===== src/rtl/reg_file.sv =====
// 32 x 32-bit register file with two combinational read ports, optional
// write-to-read bypass and a load-use busy scoreboard driving Stall.
module reg_file #(
    parameter bit BYPASS     = 1'b1,
    parameter int DEPTH_LOG2 = 5
) (
    input  logic                  clk,
    input  logic                  rst_n,
    input  logic [DEPTH_LOG2-1:0] RsAddr,
    input  logic [DEPTH_LOG2-1:0] RtAddr,
    input  logic                  RsUsed,
    input  logic                  RtUsed,
    output logic [31:0]           RsData,
    output logic [31:0]           RtData,
    input  logic                  WrEn,
    input  logic [DEPTH_LOG2-1:0] WrAddr,
    input  logic [31:0]           WrData,
    input  logic                  LdIssue,
    input  logic [DEPTH_LOG2-1:0] LdAddr,
    output logic                  Stall
);
    localparam int DEPTH = 1 << DEPTH_LOG2;

    logic [31:0]      regs_q [DEPTH];
    logic [DEPTH-1:0] busy_q, busy_d;
    logic             wr_fire, ld_fire;
    logic             rs_hit, rt_hit, rs_res, rt_res, rs_stall, rt_stall;

    assign wr_fire = WrEn && (WrAddr != '0);

    always_ff @(posedge clk) begin
        if (!rst_n) begin
            for (int i = 0; i < DEPTH; i++) regs_q[i] <= '0;
        end else if (wr_fire) begin
            regs_q[WrAddr] <= WrData;
        end
    end

    // Bypass hits only on a real (non-zero) write, so r0 can never forward.
    assign rs_hit = BYPASS && wr_fire && (WrAddr == RsAddr);
    assign rt_hit = BYPASS && wr_fire && (WrAddr == RtAddr);

    assign RsData = (!rst_n || RsAddr == '0) ? '0 : (rs_hit ? WrData : regs_q[RsAddr]);
    assign RtData = (!rst_n || RtAddr == '0) ? '0 : (rt_hit ? WrData : regs_q[RtAddr]);

    assign rs_res   = BYPASS && WrEn && (WrAddr == RsAddr);
    assign rt_res   = BYPASS && WrEn && (WrAddr == RtAddr);
    assign rs_stall = RsUsed && busy_q[RsAddr] && !rs_res;
    assign rt_stall = RtUsed && busy_q[RtAddr] && !rt_res;
    assign Stall    = rst_n && (rs_stall || rt_stall);

    // A stalled instruction never leaves ID, so its load must not mark busy.
    assign ld_fire = LdIssue && !Stall && (LdAddr != '0);

    always_comb begin
        busy_d = busy_q;
        if (WrEn)    busy_d[WrAddr] = 1'b0;
        if (ld_fire) busy_d[LdAddr] = 1'b1;   // younger load wins over clear
        busy_d[0] = 1'b0;
    end

    always_ff @(posedge clk) begin
        if (!rst_n) busy_q <= '0;
        else        busy_q <= busy_d;
    end
endmodule


===== config.mk =====
export PLATFORM = ihp-sg13g2
export DESIGN_NAME = reg_file
export DESIGN_NICKNAME = d
export VERILOG_FILES = /design/src/rtl/reg_file.sv
export SDC_FILE = /design/constraint.sdc
export NUM_CORES = 2
export LEC_CHECK = 0
export BUFFER_PORTS_ARGS = -buffer_cell sg13g2_buf_2
export CORE_ASPECT_RATIO = 2
export CORE_MARGIN = 22
export CORE_UTILIZATION = 47
export CTS_CLUSTER_DIAMETER = 50
export DETAILED_ROUTE_END_ITERATION = 16
export SYNTH_ARGS = -nofsm -noshare
export SYNTH_HDL_FRONTEND = slang
export SYNTH_SLANG_ARGS = --single-unit

===== constraint.sdc =====
create_clock -name clk -period 1.95 [get_ports clk]
set_input_delay 0.39 -clock clk [delete_from_list [all_inputs] [get_ports clk]]
set_output_delay 0.39 -clock clk [all_outputs]
set_load 0.005 [all_outputs]

==> impl_metrics.tcl <==
set metrics [dict create \
    synth-main-ff-cell "dfrbpq_1" \
    place_inst 7815 \
    route.metal3.wl_mm 117 \
    cts-root-buf "buf_16" \
    syn_area_sq_um 114000 \
    grt_max_degree 17 \
    rrSetupSlack_ns 0.47 \
    cts_sinks 1023 \
    antenna_cells 0 \
    fmax_mhz 470 \
    grt_pass1_vias 50800 \
    ys_ff_latch 1023 \
    port_buffers 122 \
    drt-initial-drc-count 4282 \
    cts-buffers-inserted 186 \
    relSlewSlack_pct 82.5 \
    grt_pass1_wl_mm 423 \
    die_y_um 740 \
    n_tap_cell 0 \
    power_density_nw_per_um2 391 \
    hp-class "primary input to flip-flop" \
    crit_fanout 7 \
    clk_latency_ns 0.44 \
    max_stage_delay_ns 0.18 \
    finalWeightedCongestion 0.516 \
    crit_type "primary input to primary output" \
    ant_nets 0 \
    wl_metal4_mm 23.3 \
    rsz0062_at_grt "true" \
    cts_tree "done" \
    path_cells "buf_16 > buf_16 > xor2_1 > nor4_2 > and3_2 > nand2_2 > buf_8 > buf_16 > buf_16 > buf_16 > o21ai_1 > nor2_1 > buf_2" \
    post-route-util_pct 58.9 \
    max_cap_violations 0 \
    status "finished with violations" \
    violations "fanout limit, setup timing" \
    reg2reg_to "busy_q[9]" \
    drc 0 \
    drv_fanout 1 \
    num_rows 183 \
    clkPwrFrac_pct 40.5 \
    whs_ns 0.174 \
    place_hpwl_mm 229 \
    nets 8138 \
    cts.reportedPaths.clkPinSlew_ns 0.02 \
    chipWidth_um 392 \
    setup_viol 65 \
    tns_ns -5.81 \
    dieArea_sq_um 290000 \
    cp.required_ns 1.56 \
    crit_path_top_delay_cell "and3_2" \
    areaGrowthSynthToFinish_pct 24.4 \
    drt-metal2-wl_mm 155 \
    io_pins 123 \
    grt_usage_pct 12.9 \
    critPathLaunchType "primary input" \
    ys_warn_count 1 \
    synth.avg_cell_area_sq_um 18.5 \
    overflow 0 \
    switching_share_pct 16.9 \
    drt_wl_total_mm 296 \
    fin_ws_ns -0.177 \
    viasPerCell 6.63 \
    fin_cells 8116 \
    hold-path-cell-count 3 \
    p_comb_share_pct 7.5 \
    fin_crit_ns 2.13 \
    ys_types 38 \
    crit_arrival_ns 1.74 \
    drive_gt1_share_pct 14.7 \
    cts_buffer_depth 4 \
    placed_cell_area_sq_um 128000 \
    min_from "WrData[21]" \
    htree_num_levels 5 \
    r2r_cells 10 \
    wl_per_cell_um 36.5 \
    min_to "regs_q[10][21]" \
    start_util_pct 47.3 \
    worstMarginPinSlew_ns 0.438 \
    firstDrtPassIters 5 \
    min_period_over_period_pct 109 \
    maxSlewViolCount 0 \
    core_area_sq_um 240000 \
    end_kind "primary output" \
    rr_startpoint "busy_q[21]" \
    yosysSeqAreaShare_pct 44.1 \
    switching_power_mw 9.33 \
    syn_inst 6147 \
    p_int_mw 46.0 \
    seq_power_share_pct 51.9 \
    vias 53800 \
    final_cell_area_sq_um 141000 \
    ir_worst_vdd_uv 15700 \
    fin_skew_ns 0.0230 \
    p_leak_nw 7300 \
    crit_top_cell "buf_16" \
    grt_antenna_before_repair 3 \
    hold_violations 0 \
]
==> power by group through the flow <==
stage	clock, mW	sequential (mW)	combinational (mW)
after floorplan	0	28.9	2.63
after global placement	0	28.9	3.79
after detailed placement	0	28.9	3.81
after CTS	22.4	28.7	4.05
after global routing	23.2	28.7	4.38
final	22.4	28.7	4.17
==> stage by stage <==
step           total power, mW  setup slack (ns)
2_1_floorplan             31.5             0.226
3_3_place_gp              32.7            -0.415
3_5_place_dp              32.8            -0.369
4_1_cts                   55.1            -0.220
5_1_grt                   56.3            -0.330
6_report                  55.3            -0.177
==> layout by cell type (no fill, tap or decap), types with 2 or more instances in the layout <==
cell,n
nand2b_2,3
a21o_1,2
nor2_1,81
dlygate4sd3_1,4
a221oi_1,3
nor2b_1,12
inv_2,8
xor2_1,8
nand3_1,197
mux2_2,3
or2_1,2
inv_1,74
buf_2,290
and2_1,6
nand2b_1,10
buf_4,97
buf_8,334
dfrbpq_1,960
nor2b_2,7
nor3_1,6
and3_2,3
nor4_2,4
a21oi_1,2
xnor2_1,2
dfrbpq_2,63
tiehi,1023
a21oi_2,3
o21ai_1,1124
mux4_1,459
buf_16,325
mux2_1,258
a22oi_1,225
nand2_1,1856
inv_4,4
nand2_2,20
buf_1,602
nor3_2,6
nor2_2,26
==> worst max path at each step <==
stage / to / from / slack, ns
after floorplan: RtData[25] / RtAddr[0] / 0.23
after global placement: RtData[17] / RtAddr[0] / -0.42
after detailed placement: RtData[16] / RtAddr[0] / -0.37
after CTS: RtData[27] / regs_q[30][27] / -0.22
after global routing: RtData[27] / regs_q[30][27] / -0.33
final: RtData[17] / RtAddr[0] / -0.18
==> cell type report <==
| cell class | count | area, sq um |
|---|---|---|
| clock buffer | 206 | 9170 |
| clock inverter | 18 | 125 |
| fill | 12100 | 98900 |
| inverter | 68 | 379 |
| multi-input combinational | 4332 | 52200 |
| sequential | 1023 | 50200 |
| tie | 1023 | 7420 |
| timing repair buffer | 1446 | 21900 |
==> registers in the layout, indices dropped and copies added, names as in the netlist <==
signal / cells
regs_q: 992
busy_q: 31
==> cells by family (layout without fill, tap and decap cells) <==
kind of cell	Yosys count	in the layout	synth area share, %
other	1	1023	0.00638
and+or+nand+nor	2243	2243	15.0
xor gates and xnor gates	10	10	0.128
muxes	720	720	19.6
DFF	1023	1023	44.1
AOI/OAI and AO/OA	1359	1359	11.2
buffers and inverters	791	1738	10.1
==> cell usage after synthesis, drive strengths merged (2+ instances only) <==
| cell type | instances | area share [%] |
|---|---|---|
| a22oi | 225 | 2.1 |
| nor3 | 12 | 0.13 |
| or2 | 2 | 0.016 |
| nor4 | 5 | 0.086 |
| nor2b | 19 | 0.17 |
| xnor2 | 2 | 0.026 |
| a21o | 2 | 0.022 |
| dfrbpq | 1023 | 44 |
| nand2 | 1876 | 12 |
| mux4 | 459 | 15 |
| a21oi | 5 | 0.040 |
| nand2b | 13 | 0.12 |
| mux2 | 261 | 4.2 |
| and3 | 4 | 0.045 |
| a221oi | 3 | 0.038 |
| nor2 | 107 | 0.71 |
| inv | 68 | 0.33 |
| buf | 723 | 9.7 |
| xor2 | 8 | 0.10 |
| nand3 | 197 | 1.6 |
| and2 | 6 | 0.048 |
| o21ai | 1124 | 9.0 |
==> per-layer routing <==
layer   track usage (%)  share of wire, %  vias to the layer above
Metal5                0             0.044                        -
Metal4             1.29               7.9                       24
Metal3             18.4                40                     2509
Metal2             33.7                52                    25500
Metal1                -                 -                    25800
==> what timing repair did <==
action	in CTS	in global routing
resized for setup	237	70
hold endpoints to repair	0	8
cloned	0	0
pin swaps	143	106
setup buffers	54	31
endpoints found under the setup margin	65	65
hold buffers	0	4
==> critical path: cells and delay by family <==
| family | cells | cell delay [ns] |
|---|---|---|
| XOR/XNOR | 1 | 0.11 |
| AO/OA/AOI/OAI | 1 | 0.17 |
| AND/OR/NAND/NOR | 4 | 0.48 |
| buffers and inverters | 7 | 0.57 |
No activity file was read; power rests on OpenSTA's default activity.
